$ cat src/rtl/seg_ascii_scroller.sv
// ASCII message buffer driving a multiplexed common-anode 7-segment display, static or marquee.
// Optional build macro: SEG_GHOST_BLANK_EN blanks the first 4 cycles of every digit slot.
module seg_ascii_scroller #(
  parameter int NUM_DIGITS      = 4,
  parameter int MSG_DEPTH       = 16,
  parameter int SCAN_DIV_BITS   = 18,
  parameter int SCROLL_DIV_BITS = 24
) (
  input  logic                           clk,
  input  logic                           rst_n,
  input  logic                           wr_valid,
  input  logic [7:0]                     wr_data,
  output logic                           wr_ready,
  input  logic                           clr,
  input  logic                           scroll_en,
  output logic [$clog2(MSG_DEPTH+1)-1:0] msg_len,
  output logic [NUM_DIGITS-1:0]          digit_sel,
  output logic [7:0]                     seg_out
);
  localparam int LW = $clog2(MSG_DEPTH + 1);
  localparam int AW = $clog2(MSG_DEPTH);
  localparam int PW = $clog2(NUM_DIGITS + MSG_DEPTH + 1);
  localparam int DW = $clog2(NUM_DIGITS);

  logic [7:0]                 r_msg [MSG_DEPTH];
  logic [LW-1:0]              r_len;
  logic                       r_wr_ready;
  logic [PW-1:0]              r_pos;
  logic [SCAN_DIV_BITS-1:0]   r_scan_cnt;
  logic [DW-1:0]              r_digit_idx;
  logic [SCROLL_DIV_BITS-1:0] r_scroll_cnt;
  logic                       r_scroll_d;
  logic [7:0]                 r_char1;
  logic                       r_blank1;
  logic [NUM_DIGITS-1:0]      r_sel1;
  logic [NUM_DIGITS-1:0]      r_digit_sel;
  logic [7:0]                 r_seg;

  logic                       w_accept;
  logic [LW-1:0]              w_len_next;
  logic                       w_scroll_rise;
  logic                       w_scroll_wrap;
  logic [31:0]                w_pos_inc;
  logic [PW-1:0]              w_pos_next;
  logic [31:0]                w_vidx;
  logic                       w_blank;
  logic [AW-1:0]              w_rd_addr;
  logic                       w_ghost;

  function automatic logic [7:0] f_decode(input logic [7:0] c);
    logic [7:0] u;
    u = (c >= 8'h61 && c <= 8'h7A) ? c - 8'h20 : c;
    case (u)
      8'h20: f_decode = 8'hFF;  8'h2E: f_decode = 8'hFD;  8'h2D: f_decode = 8'hF7;
      8'h30: f_decode = 8'h0A;  8'h31: f_decode = 8'h6F;  8'h32: f_decode = 8'h32;
      8'h33: f_decode = 8'h23;  8'h34: f_decode = 8'h47;  8'h35: f_decode = 8'h83;
      8'h36: f_decode = 8'h82;  8'h37: f_decode = 8'h2F;  8'h38: f_decode = 8'h02;
      8'h39: f_decode = 8'h03;
      8'h41: f_decode = 8'h06;  8'h42: f_decode = 8'hC2;  8'h43: f_decode = 8'h9A;
      8'h44: f_decode = 8'h62;  8'h45: f_decode = 8'h92;  8'h46: f_decode = 8'h96;
      8'h47: f_decode = 8'h8A;  8'h48: f_decode = 8'h46;  8'h49: f_decode = 8'hDE;
      8'h4A: f_decode = 8'h6A;  8'h4B: f_decode = 8'h86;  8'h4C: f_decode = 8'hDA;
      8'h4D: f_decode = 8'hAE;  8'h4E: f_decode = 8'hE6;  8'h4F: f_decode = 8'hE2;
      8'h50: f_decode = 8'h16;  8'h51: f_decode = 8'h07;  8'h52: f_decode = 8'hF6;
      8'h53: f_decode = 8'h83;  8'h54: f_decode = 8'hD2;  8'h55: f_decode = 8'hEA;
      8'h56: f_decode = 8'h4A;  8'h57: f_decode = 8'h5B;  8'h58: f_decode = 8'h46;
      8'h59: f_decode = 8'h43;  8'h5A: f_decode = 8'h32;
      default: f_decode = 8'hF7;
    endcase
  endfunction

  // clr beats a same-cycle write, so the byte is dropped.
  assign w_accept   = wr_valid && r_wr_ready && !clr;
  assign w_len_next = clr ? '0 : (w_accept ? r_len + LW'(1) : r_len);

  always_ff @(posedge clk or negedge rst_n) begin
    if (!rst_n) begin
      r_len      <= '0;
      r_wr_ready <= 1'b1;
    end else begin
      r_len      <= w_len_next;
      r_wr_ready <= (32'(w_len_next) < 32'(MSG_DEPTH));
    end
  end

  always_ff @(posedge clk) begin
    if (w_accept) r_msg[r_len[AW-1:0]] <= wr_data;
  end

  assign w_scroll_rise = scroll_en && !r_scroll_d;
  assign w_scroll_wrap = scroll_en && (&r_scroll_cnt);
  assign w_pos_inc     = 32'(r_pos) + 32'd1;

  always_comb begin
    w_pos_next = r_pos;
    if (w_scroll_rise)      w_pos_next = '0;
    else if (!scroll_en)    w_pos_next = PW'(NUM_DIGITS);
    else if (clr)           w_pos_next = '0;
    else if (w_scroll_wrap) w_pos_next = (w_pos_inc >= 32'(NUM_DIGITS) + 32'(r_len)) ? '0 : PW'(w_pos_inc);
  end

  always_ff @(posedge clk or negedge rst_n) begin
    if (!rst_n) begin
      r_scroll_d   <= 1'b0;
      r_pos        <= '0;
      r_scroll_cnt <= '0;
      r_scan_cnt   <= '0;
      r_digit_idx  <= '0;
    end else begin
      r_scroll_d   <= scroll_en;
      r_pos        <= w_pos_next;
      r_scroll_cnt <= (w_scroll_rise || !scroll_en) ? '0 : r_scroll_cnt + SCROLL_DIV_BITS'(1);
      r_scan_cnt   <= r_scan_cnt + SCAN_DIV_BITS'(1);
      if (&r_scan_cnt)
        r_digit_idx <= (r_digit_idx == DW'(NUM_DIGITS - 1)) ? '0 : r_digit_idx + DW'(1);
    end
  end

  // Digit k shows window slot NUM_DIGITS-1-k, i.e. virtual index pos+NUM_DIGITS-1-k.
  assign w_vidx    = 32'(r_pos) + 32'(NUM_DIGITS - 1) - 32'(r_digit_idx);
  assign w_blank   = (w_vidx < 32'(NUM_DIGITS)) || ((w_vidx - 32'(NUM_DIGITS)) >= 32'(r_len));
  assign w_rd_addr = w_blank ? '0 : AW'(w_vidx - 32'(NUM_DIGITS));

  always_ff @(posedge clk) begin
    r_char1 <= r_msg[w_rd_addr];
  end

`ifdef SEG_GHOST_BLANK_EN
  logic r_ghost1;
  always_ff @(posedge clk or negedge rst_n) begin
    if (!rst_n) r_ghost1 <= 1'b1;
    else        r_ghost1 <= (32'(r_scan_cnt) < 32'd4);
  end
  assign w_ghost = r_ghost1;
`else
  assign w_ghost = 1'b0;
`endif

  always_ff @(posedge clk or negedge rst_n) begin
    if (!rst_n) begin
      r_blank1    <= 1'b1;
      r_sel1      <= '0;
      r_digit_sel <= '0;
      r_seg       <= 8'hFF;
    end else begin
      r_blank1    <= w_blank;
      r_sel1      <= NUM_DIGITS'(1) << r_digit_idx;
      r_digit_sel <= w_ghost ? '0 : r_sel1;
      r_seg       <= (r_blank1 || w_ghost) ? 8'hFF : f_decode(r_char1);
    end
  end

  assign wr_ready  = r_wr_ready;
  assign msg_len   = r_len;
  assign digit_sel = r_digit_sel;
  assign seg_out   = r_seg;
endmodule
$ cat config.mk
export PLATFORM = ihp-sg13g2
export DESIGN_NAME = seg_ascii_scroller
export DESIGN_NICKNAME = d
export VERILOG_FILES = /design/src/rtl/seg_ascii_scroller.sv
export SDC_FILE = /design/constraint.sdc
export NUM_CORES = 1
export LEC_CHECK = 0
export ABC_AREA = 0
export ABC_CLOCK_PERIOD_IN_PS = 2100
export BUFFER_PORTS_ARGS = -buffer_cell sg13g2_buf_2
export CAP_MARGIN = 20
export CORE_MARGIN = 20
export CORE_UTILIZATION = 60
export CTS_CLUSTER_DIAMETER = 120
export CTS_CLUSTER_SIZE = 6
export DETAILED_ROUTE_END_ITERATION = 16
export PLACE_DENSITY = 0.78
export SLEW_MARGIN = 20
export SYNTH_ARGS = -nofsm -noshare
export SYNTH_HDL_FRONTEND = slang
export SYNTH_SLANG_ARGS = --single-unit
$ cat constraint.sdc
create_clock -name clk -period 2.1 [get_ports clk]
set_input_delay 0.315 -clock clk [delete_from_list [all_inputs] [get_ports clk]]
set_output_delay 0.315 -clock clk [all_outputs]
set_load 0.03 [all_outputs]
=== Word level (Yosys, flattened, before mapping) ===
Memories as Yosys holds them, arrays and structs flattened. A register that Yosys moved wholly into a read port is not among the register bits.
Cells that the tools add are included.

* $add $sub $neg: 10
* Order comparisons: 6
* Equal/unequal tests: 2
* Shifts and indexed selects: 1
* Multiplexer cells: 15
* Reduce and logical (&&, ||, !) cells: 12

{| class="wikitable"
|+ Operator list
! kind !! count
|-
| 5-bit two-way mux || 7
|-
| 32-bit by 5-bit greater-or-equal comparator with 1-bit output || 1
|-
| 32-bit by 3-bit less-than comparator with 1-bit output (second input constant) || 1
|-
| 24-bit by 1-bit adder with 24-bit output (second input constant) || 1
|-
| 24-bit two-way mux || 1
|-
| 8-bit two-way mux || 3
|-
| 24-bit AND reduction || 1
|-
| 18-bit by 1-bit adder with 18-bit output (second input constant) || 1
|-
| 18-bit AND reduction || 1
|-
| 8-bit by 7-bit greater-or-equal comparator with 1-bit output (second input constant) || 1
|-
| 8-bit by 7-bit less-or-equal comparator with 1-bit output (second input constant) || 1
|-
| 7-bit by 4-bit subtractor with 8-bit output (second input constant) || 1
|-
| 8-bit by 6-bit subtractor with 8-bit output (second input constant) || 1
|-
| 6-bit by 2-bit subtractor with 7-bit output || 1
|-
| 3-bit by 5-bit adder with 6-bit output (first input constant) || 1
|-
| 5-bit by 1-bit adder with 6-bit output (second input constant) || 1
|-
| 5-bit by 2-bit adder with 6-bit output (second input constant) || 1
|-
| 6-bit greater-or-equal comparator || 1
|-
| 5-bit by 1-bit adder with 5-bit output (second input constant) || 1
|-
| 1-bit logical AND || 5
|-
| 5-bit less-than comparator (second input constant) || 1
|-
| 4-bit two-way mux || 1
|-
| 4-bit by 2-bit inequality test with 1-bit output (second input constant) || 1
|-
| 1-bit by 2-bit << shifter with 4-bit output (first input constant) || 1
|-
| other kinds (6) || 10
|}

* Bits in registers: 73
* Memory bits (writable): 128
* Bits in read-only memories: 1024
* Input bits: 13
* Output and inout port bits: 18
* Logic and storage cells: 59
* Memories: 2

{| class="wikitable"
|+ Memories
! name !! depth !! bits a word !! rd ports !! clocked after memory_dff !! write ports !! line !! text
|-
| (no name shown) || 128 || 8 || 1 || 0 || 0 || 53 || <nowiki>case (u)</nowiki>
|-
| r_msg || 16 || 8 || 1 || 1 || 1 || 25 || <nowiki>logic [7:0] r_msg [MSG_DEPTH];</nowiki>
|}

=== Longest topological paths before layout ===
Gate-level depths: netlist of the first run.

* Depth after elaboration: 7
* Gate-level depth with buffers: 12
* Mapped depth without buffers: 8

=== Worst setup path before layout of the first run ===
Ideal clock, no wire load.

* Path kind: reg-to-reg
* From: reg r_scan_cnt[1]
* To: reg r_digit_idx[1]
* Setup time: 0.122 ns
* Data arrival time: 1.567 ns
* Required time: 1.978 ns
* Slack: 0.411 ns
* Stages on the path, launching flop included: 13
* Buffers on the path: 4
* Period minus slack after synthesis: 1.689 ns
* Cells stage by stage: dfrbpq_1 -> and4_1 -> buf_4 -> and4_1 -> buf_8 -> and2_2 -> and2_2 -> buf_8 -> and4_1 -> buf_4 -> nand4_1 -> or2_1 -> xnor2_1

* Longest elaborated chain between the ends: 1

{| class="wikitable"
|+ Ends and longest elaborated chain
! item !! line !! text
|-
| start, declared || 29 || <nowiki>logic [SCAN_DIV_BITS-1:0] r_scan_cnt;</nowiki>
|-
| start signal, assigned || 113 || <nowiki>r_scan_cnt <= r_scan_cnt + SCAN_DIV_BITS'(1);</nowiki>
|-
| 18-bit AND reduction || 114 || <nowiki>if (&r_scan_cnt)</nowiki>
|-
| end signal, assigned || 115 || <nowiki>r_digit_idx <= (r_digit_idx == DW'(NUM_DIGITS - 1)) ? '0 : r_digit_idx + DW'(1);</nowiki>
|-
| end, declared || 30 || <nowiki>logic [DW-1:0] r_digit_idx;</nowiki>
|}

No other way between the ends.
A chain may end at the register's enable or synchronous reset.

=== Worst setup path in the final report of the first run ===
* From: reg r_digit_idx[0]
* To: reg r_char1[2] (read register of r_msg)

* Longest elaborated chain between the ends: 5
* Elaborated cells between the ends (all ways): 6
* Those cells by class: add/sub (2); order compare (2); mux (1); reduce/logical (1)

{| class="wikitable"
|+ Ends and longest elaborated chain
! item !! line !! text
|-
| 6-bit by 2-bit subtractor with 7-bit output * || 120 || <nowiki>assign w_vidx = 32'(r_pos) + 32'(NUM_DIGITS - 1) - 32'(r_digit_idx);</nowiki>
|-
| 7-bit by 4-bit subtractor with 8-bit output || 122 || <nowiki>assign w_rd_addr = w_blank ? '0 : AW'(w_vidx - 32'(NUM_DIGITS));</nowiki>
|-
| 32-bit by 5-bit greater-or-equal comparator with 1-bit output || 121 || <nowiki>assign w_blank = (w_vidx < 32'(NUM_DIGITS)) || ((w_vidx - 32'(NUM_DIGITS)) >= 32'(r_len));</nowiki>
|-
| 1-bit logical OR || 121 ||
|-
| 4-bit two-way mux * || 122 ||
|-
| end, declared || 33 || <nowiki>logic [7:0] r_char1;</nowiki>
|}

Mark *: on every way between the ends. The rest lies on a longest branch, timed or not.

==> results of run 1 <==
-- sequential cells by signal, indices dropped and copies added (netlist names) --
signal,count
r_blank1,1
r_scroll_cnt,24
r_digit_idx,2
digit_sel,4
r_scroll_d,1
r_sel1,4
r_char1,8
r_pos,5
msg_len,5
r_scan_cnt,18
r_msg,128
seg_out,8
wr_ready,1
-- kinds of logic after synthesis --
logic type,Yosys count
DFF,209
and+or+nand+nor,270
muxes,162
other,1
xor gates and xnor gates,54
buffers and inverters,125
AOI/OAI and AO/OA,127
-- what timing repair did --
item                                    in CTS  in global routing
hold buffers                                 0                  0
gates resized for setup                      0                  2
setup buffers                                0                  3
endpoints found under the hold margin        0                  0
endpoints found under the setup margin       0                  8
-- per-stage QoR --
stage | total power [W] | util (%) | setup WS [ps]
global route | 0.0113 | 72.2 | 10.9
detailed placement | 0.00668 | 65.5 | 84.5
CTS | 0.0110 | 72.1 | 59.9
floorplan | 0.00644 | - | 411
global placement | 0.00666 | 65.5 | 178
finish | 0.0110 | 72.2 | 153
-- routing by layer --
layer	global-route usage [%]	wire length, um	part of all wire, %	vias up
Metal1	-	-	-	3838
Metal2	22.7	17200	52	3454
Metal5	0	0	0	-
Metal4	0.313	937	2.9	0
Metal3	14.7	14700	45	152
-- cells in the final DEF, fill, tap and decap left out, types with 11 or more instances in the layout --
master / instances
nor4_1: 13
xnor2_1: 29
mux4_1: 16
a22oi_1: 12
nand3_1: 29
a21oi_1: 18
inv_1: 31
nor3_1: 16
buf_2: 34
o21ai_1: 49
nor2_1: 79
buf_1: 105
dfrbpq_1: 209
nand2b_1: 15
a21o_1: 18
nand2_1: 47
buf_16: 40
xor2_1: 25
tiehi: 136
mux2_1: 146
nand4_1: 11
a221oi_1: 30
-- critical path, stage by stage (launching register included) --
cell and delay, ps:
dfrbpq_1 250, nand2b_1 140, a21oi_1 80, a221oi_1 210, buf_2 200, buf_4 170
buf_1 230, mux4_1 290, nor2_1 70, nor2_1 50, a21o_1 130
-- cells in the mapped netlist --
cell type	instances
a21o_1	18
a21oi_1	18
a221oi_1	30
a22oi_1	12
and2_1	7
and2_2	2
and3_1	5
and4_1	4
and4_2	1
buf_1	65
buf_2	14
buf_4	7
buf_8	9
dfrbpq_1	209
inv_1	30
mux2_1	146
mux4_1	16
nand2_1	48
nand2b_1	15
nand3_1	29
nand3b_1	1
nand4_1	11
nor2_1	80
nor2_2	1
nor2b_1	10
nor2b_2	1
nor3_1	16
nor3_2	4
nor4_1	13
nor4_2	2
o21ai_1	49
or2_1	10
or3_1	7
or4_1	3
tiehi	1
xnor2_1	29
xor2_1	25
-- power breakdown --
| group | total (W) | internal [W] | switching, W |
|---|---|---|---|
| clock network | 0.00437 | 0.00307 | 0.00131 |
| registers | 0.00583 | 0.00571 | 0.000125 |
| logic | 0.000833 | 0.000360 | 0.000473 |
| total | 0.0110 | 0.00913 | 0.00190 |
-- worst paths after layout --
check	start	to	slack (ps)	cells past startpoint
max in group asynchronous	rst_n	r_scan_cnt[15]	1340	3
worst max-delay path	r_digit_idx[0]	r_char1[2]	150	10
worst min register to register	r_sel1[3]	digit_sel[3]	190	0
worst max register to register	r_digit_idx[0]	r_char1[2]	150	10
worst min-delay path	scroll_en	r_scroll_d	120	1
min in group asynchronous	rst_n	digit_sel[1]	230	1
-- final cells by class --
| cell class | count | area (sq um) |
|---|---|---|
| clock buffers | 49 | 2030 |
| clock inverters | 1 | 5.44 |
| fillers | 1280 | 8640 |
| inverters | 30 | 163 |
| multi-input cells | 613 | 7870 |
| flip-flops and latches | 209 | 10200 |
| tie cells | 136 | 987 |
| repair buffers | 142 | 1110 |
==> results.toml, run 1 <==
[worst_setup_path]
endpoint_kind = "flip-flop"
cp_max_fo = 8
arrival_ps = 2120
cp.required_ps = 2270
path_class = "flip-flop to flip-flop"
critPathLaunchType = "flip-flop"

[route]
post-route-drc-count = 0
via_per_inst = 6.31
drt-initial-drc-count = 345
wl_per_cell_um = 27.8
detail-route-antenna-nets = 0
wl_um = 32800
drtPass1Iterations = 5
via_count = 7444

[final_layout]
drive_above_1_share_pct = 8.39
final_nets = 1189
final_cell_area_sq_um = 22400
post_layout_nonfiller_instances = 1180
syn2layout_area_growth_pct = 16.8
antenna-diode-count = 0

[global_routing]
antenna_found_initial = 0
grt_pass1_wl_um = 52000
track_usage_pct = 9.21
grt_remaining_overflow = 0
grt_pass1_vias = 7740
grt_max_degree = 9

[clock_tree]
path_clk_slew_ps = 20
clk_latency_ps = 300
cts_root_buffer = "buf_8"
cts.sinks = 209
clockBufferDepth = 3
cts_tree = "built"
numCtsBuffers = 44
htreeDepth = 3

[placed_design]
dpl.hpwl_um = 23900
port_buffers = 30
placed_cells = 1127
place_area_sq_um = 20300
gp_congestion = 0.500

[die]
die_h_um = 219
rows = 46
core_area_sq_um = 31000
die_w_um = 219
io_pins = 31
dieArea_sq_um = 47900
taps = 0
initial_core_util_pct = 61.8

[synth]
synth_comb_area_leader = "multiplexers"
synthCells = 948
yosysWarnings = 1
muxShareOfSynthArea_pct = 17.0
synth.ff_latch_count = 209
synth_compound_area_share_pct = 7.31
netlist.top_cell.by_area = "dfrbpq_1"
synth_top_area_share_pct = 53.4
syn_avg_cell_area_sq_um = 20.2
synth_cell_types = 37
netlist_area_sq_um = 19200
yosys.area_share.simple_pct = 12.6
synth_xor_area_share_pct = 4.09
yosysSeqAreaShare_pct = 53.4
synth_area_leaders = "dfrbpq_1 (53%), mux2_1 (14%), mux4_1 (3.2%), nor2_1 (3.0%), buf_1 (2.5%)"

[min_path]
hold_class = "input pin to flip-flop"

[sta]
max_freq_mhz = 514
report.final.slew_viol_count = 0
finalSetupViolations = 0
drv_fanout = 0
skew_ps = 10.4
tns_ps = 0
fin_hold_ws_ps = 125
slew_headroom_pct = 83.6
period_minus_slack_ps = 1950
worst_pin_slew_ps = 411
fin_crit_sh_pct = 92.7
finalHoldViolations = 0
rsz0062_at_grt = "no"

[power]
p_per_area_nw_per_um2 = 493
ir_worst_vdd_v = 0.00457
p_leak_nw = 702

[outcome]
status = "complete, no violations"

[job]
cap_violations = 0
Power figures use the tool's default switching activity.
==> run 2: changes to the inputs <==
Settings changed: MAX_ROUTING_LAYER from default to Metal4.
==> run 2 against run 1 <==
Sequential power about the same. Final cell count unchanged. Largest cell class unchanged. Clock skew is 0.58 ps higher. Wire length is 0.18% lower.
==> results.toml, run 2 (same netlist as run 1, synthesis figures left out) <==
[outcome]
status = "complete, no violations"

[power]
power_frac_seq_pct = 52.8
ir_worst_vdd_v = 0.00460
p_sw_share_pct = 17.3
p_clk_share_pct = 39.6
p_leak_nw = 702
p_per_area_nw_per_um2 = 493
p_comb_share_pct = 7.5
power_switching_w = 0.00191
p_int_w = 0.00913

[clock_tree]
clk_latency_ps = 300
path_clk_slew_ps = 20
cts.sinks = 209
postCtsHoldBufs = 0
numCtsBuffers = 44
clockBufferDepth = 3
cts_root_buffer = "buf_8"
cts_tree = "built"
htreeDepth = 3

[min_path]
hp-start = "scroll_en"
hold_end = "r_scroll_d"
whs_path_depth = 1
hold_class = "input pin to flip-flop"

[worst_setup_path]
critPathLaunchType = "flip-flop"
cp.required_ps = 2280
endpoint_kind = "flip-flop"
reg2reg_depth = 9
r2r_setup_slack_ps = 160
cp_max_fo = 8
path_class = "flip-flop to flip-flop"
arrival_ps = 2120
r2r_end = "r_char1[1]"
regToRegStartpoint = "r_digit_idx[0]"

[die]
taps = 0
initial_core_util_pct = 61.8
io_pins = 31
dieArea_sq_um = 47900
core_area_sq_um = 31000
die_w_um = 219
rows = 46
die_h_um = 219

[placed_design]
placed_cells = 1127
dpl.hpwl_um = 23900
gp_congestion = 0.620
port_buffers = 30
place_area_sq_um = 20300

[final_layout]
drive_above_1_share_pct = 8.39
register_area_sq_um = 10200
final_cell_area_sq_um = 22400
final_nets = 1189
final_cell_mix = "dfrbpq_1 (209), mux2_1 (146), tiehi (136)"
final_common_cell = "dfrbpq_1"
largest_register_ffs = 128
post_layout_nonfiller_instances = 1180
antenna-diode-count = 0
syn2layout_area_growth_pct = 16.8
multi_input_area_sq_um = 7870
fill_cells = 1280
fin_util_pct = 72.2

[sta]
fin_hold_ws_ps = 119
skew_ps = 10.9
fin_crit_sh_pct = 92.4
finalHoldViolations = 0
slew_headroom_pct = 84.3
report.final.slew_viol_count = 0
finalSetupViolations = 0
worst_pin_slew_ps = 393
max_freq_mhz = 515
drv_fanout = 0
period_minus_slack_ps = 1940
rsz0062_at_grt = "no"
tns_ps = 0

[global_routing]
grt_remaining_overflow = 0
grt_pass1_wl_um = 52100
grt_pass1_vias = 7767
track_usage_pct = 12.8
grt_max_degree = 9
antenna_found_initial = 0

[route]
detail-route-antenna-nets = 0
wl_per_cell_um = 27.7
post-route-drc-count = 0
wl_um = 32700
via_per_inst = 6.32
drt-initial-drc-count = 363
drtPass1Iterations = 5
via_count = 7454

[job]
cap_violations = 0
## run 2: worst max path at each step
stage | cells past startpoint | from | slack [ps] | endpoint
4_1_cts | 9 | r_digit_idx[0] | 60 | r_char1[3]
3_5_place_dp | 9 | r_digit_idx[0] | 80 | r_char1[3]
2_1_floorplan | 12 | r_scan_cnt[1] | 410 | r_digit_idx[1]
5_1_grt | 10 | r_digit_idx[0] | 10 | r_char1[2]
3_3_place_gp | 9 | r_digit_idx[0] | 180 | r_char1[3]
6_report | 9 | r_digit_idx[0] | 160 | r_char1[1]
## run 2: final cells by class
| type | count | area share (%) |
|---|---|---|
| timing repair buffer | 142 | 4.97 |
| tie | 136 | 4.41 |
| multi-input combinational | 613 | 35.1 |
| clock inverter | 1 | 0.0243 |
| clock buffer | 49 | 9.05 |
| sequential | 209 | 45.7 |
| inverter | 30 | 0.729 |
## run 2: power groups by stage
stage	Sequential [W]	Clock (W)	Combinational (W)
after global routing	0.00585	0.00455	0.000912
after detailed placement	0.00587	0	0.000805
final	0.00583	0.00437	0.000832
after global placement	0.00587	0	0.000788
after floorplan	0.00580	0	0.000638
after CTS	0.00583	0.00439	0.000814
## run 2: repair_timing
action,4_1_cts,5_1_grt
gates resized for setup,0,2
setup buffers,0,3
endpoints found under the setup margin,0,8
## run 2: metal layers
metal	global-route usage (%)	wire, um
Metal2	22.7	17100
Metal5	-	0
Metal3	14.7	14600
Metal4	0.304	976
## run 2: worst max-delay path: stages, from the launching register on
cell and delay [ps]:
dfrbpq_1 230, nand3b_1 200, a221oi_1 250, buf_2 190, buf_4 170, buf_1 230
mux4_1 190, nor4_1 140, a221oi_1 80, a21o_1 130
## run 2: through the flow
step                      power [W]  setup WS (ps)
after global routing         0.0113           10.9
after floorplan             0.00644            411
final                        0.0110            159
after global placement      0.00666            178
after CTS                    0.0110           59.9
after detailed placement    0.00668           84.5
==> run 3: changes to the inputs <==
Settings changed: ABC_AREA 0 to 1.
==> run 3 against run 2 <==
Wire length is 10% higher. Clock power hardly changed. Non-clock buffer count is 48 higher. Register-to-register slack worse by 40 ps. Synthesized cell count is 37% higher. Largest power group unchanged. Highest routed layer unchanged.
==> results.toml, run 3 <==
[sta]
period_minus_slack_ps = 1980
finalHoldViolations = 0
report.final.slew_viol_count = 0
finalSetupViolations = 0
worst_slack_ps = 116
rsz0062_at_grt = "yes"
fin_crit_sh_pct = 94.5
worst_pin_slew_ps = 379
skew_ps = 6.09
fin_hold_ws_ps = 116
slew_headroom_pct = 84.9
max_freq_mhz = 504
drv_fanout = 0

[synth]
synth_common_cells = "nand2_1 (236), dfrbpq_1 (209), o21ai_1 (155), nor2_1 (132), inv_1 (124)"
synth_top_area_share_pct = 53.4
synth-main-ff-cell = "dfrbpq_1"
synth_cell_types = 32
yosysMostFrequentCell = "nand2_1"
synth.ff_latch_count = 209
yosysWarnings = 1
syn_avg_cell_area_sq_um = 14.8
synth_area_leaders = "dfrbpq_1 (53%), nand2_1 (8.9%), o21ai_1 (7.3%), nor2_1 (5.0%), nand3_1 (4.5%)"
synthCells = 1296
yosysSeqAreaShare_pct = 53.4
netlist.top_cell.by_area = "dfrbpq_1"
netlist_area_sq_um = 19200

[worst_setup_path]
cp_max_fo = 7
slowest_delay_ps = 220
cp.buffers_inverters = 6
arrival_ps = 2160
reg2reg_depth = 19
cp.depth = 19
endpoint_kind = "flip-flop"
cpLargestDelayFamily = "simple AND/OR/NAND/NOR gates"
path_common_cell = "nand3_1"
path_class = "flip-flop to flip-flop"
cp.required_ps = 2270
crit_chain = "inv_2, nand2_1, inv_1, a21oi_2, nand3_1, buf_1, nand3_1, nand3_1, nand2_1, nand2_2, nand3_1, buf_1, buf_4, buf_1, nand2b_1, a21oi_1, nand2_1, nand3_1, nand2_1"
critPathLaunchType = "flip-flop"
cp_slowest_cell = "dfrbpq_2"

[placed_design]
dp_slack_ps = 52.2
gp_congestion = 0.583
place_area_sq_um = 20800
dpl.hpwl_um = 26900
port_buffers = 30

[die]
taps = 0
initial_core_util_pct = 61.7
core_area_sq_um = 31000
die_h_um = 219
io_pins = 31
rows = 46
dieArea_sq_um = 47900
die_w_um = 219

[route]
drtPass1Iterations = 5
wl_metal4_um = 1640
wl_per_cell_um = 22.9
wl_metal2_um = 18500
detail-route-antenna-nets = 0
via_count = 9250
via_per_inst = 5.87
wl_um = 36100
post-route-drc-count = 0
drt-initial-drc-count = 608
wl_metal3_um = 16000

[final_layout]
antenna-diode-count = 0
final_cell_area_sq_um = 23000
drive_above_1_share_pct = 8.44
final_common_cell = "nand2_1"
final_cell_mix = "nand2_1 (235), dfrbpq_1 (206), o21ai_1 (155)"
largest_register_ffs = 128
fill_cells = 1376
final_nets = 1585
syn2layout_area_growth_pct = 20.1

[power]
p_total_w = 0.0120
p_leak_nw = 643
ir_worst_vdd_v = 0.00824
p_per_area_nw_per_um2 = 522

[global_routing]
grt_pass1_vias = 9139
track_usage_pct = 13.7
grt_pass1_wl_um = 57200
antenna_found_initial = 0
grt_remaining_overflow = 0
grt_max_degree = 9

[clock_tree]
postCtsHoldBufs = 0
cts.sinks = 209
clk_latency_ps = 300
path_clk_slew_ps = 20
htreeDepth = 3
cts_root_buffer = "buf_8"
numCtsBuffers = 44
clockBufferDepth = 3
cts_tree = "built"

[min_path]
hold_class = "input pin to flip-flop"
whs_path_depth = 1

[outcome]
status = "complete, no violations"

[job]
cap_violations = 0
## run 3: repair_timing
action / 4_1_cts / 5_1_grt
resized for setup: 0 / 13
endpoints found under the setup margin: 1 / 16
setup buffers: 2 / 22
pin swaps: 1 / 14
## run 3: stage by stage
| step | cells | TNS, ps | utilization, % |
|---|---|---|---|
| final | 1576 | 0 | 74.2 |
| after global routing | 1576 | -264 | 74.2 |
| after CTS | 1554 | 0 | 73.5 |
| after detailed placement | 1502 | 0 | 66.9 |
| after global placement | 1502 | 0 | 66.9 |
| after floorplan | 1431 | 0 | - |
## run 3: metal layers
layer / vias up / GRT usage (%) / share of wire (%)
Metal5: - / - / 0
Metal4: 0 / 0.166 / 4.5
Metal3: 279 / 15.7 / 44
Metal2: 4170 / 24.8 / 51
Metal1: 4801 / - / -
## run 3: power by group
group          internal (W)  switching [W]  total (W)
Sequential          0.00607       0.000209    0.00628
Combinational      0.000456       0.000876    0.00133
Clock               0.00307        0.00133    0.00440
## run 3: worst paths after layout
path / start / endpoint / slack [ps]
max: r_digit_idx[1] / r_char1[3] / 120
max reg2reg: r_digit_idx[1] / r_char1[3] / 120
min: scroll_en / r_scroll_d / 120
min in group asynchronous: rst_n / r_scroll_cnt[7] / 270
min reg2reg: r_sel1[3] / digit_sel[3] / 190
max in group asynchronous: rst_n / r_scroll_cnt[22] / 1230
## run 3: layout make-up
class / instances / area, sq um / share of cell area, %
inverter: 126 / 695 / 3.02
tie: 136 / 987 / 4.29
clock buffer: 49 / 2030 / 8.80
sequential: 209 / 10200 / 44.5
multi-input combinational: 865 / 7500 / 32.6
timing repair buffer: 190 / 1560 / 6.79
clock inverter: 1 / 5.44 / 0.0236
## run 3: logic make-up (layout without fill, tap and decap cells)
logic type	count (synthesis)	in the layout	synth area share, %
flip-flops	209	209	53.4
buffers and inverters	221	366	7.45
other	1	136	0.0379
AND/OR/NAND/NOR	635	635	27.6
AO/OA/AOI/OAI	211	211	10.1
XOR/XNOR	19	19	1.44
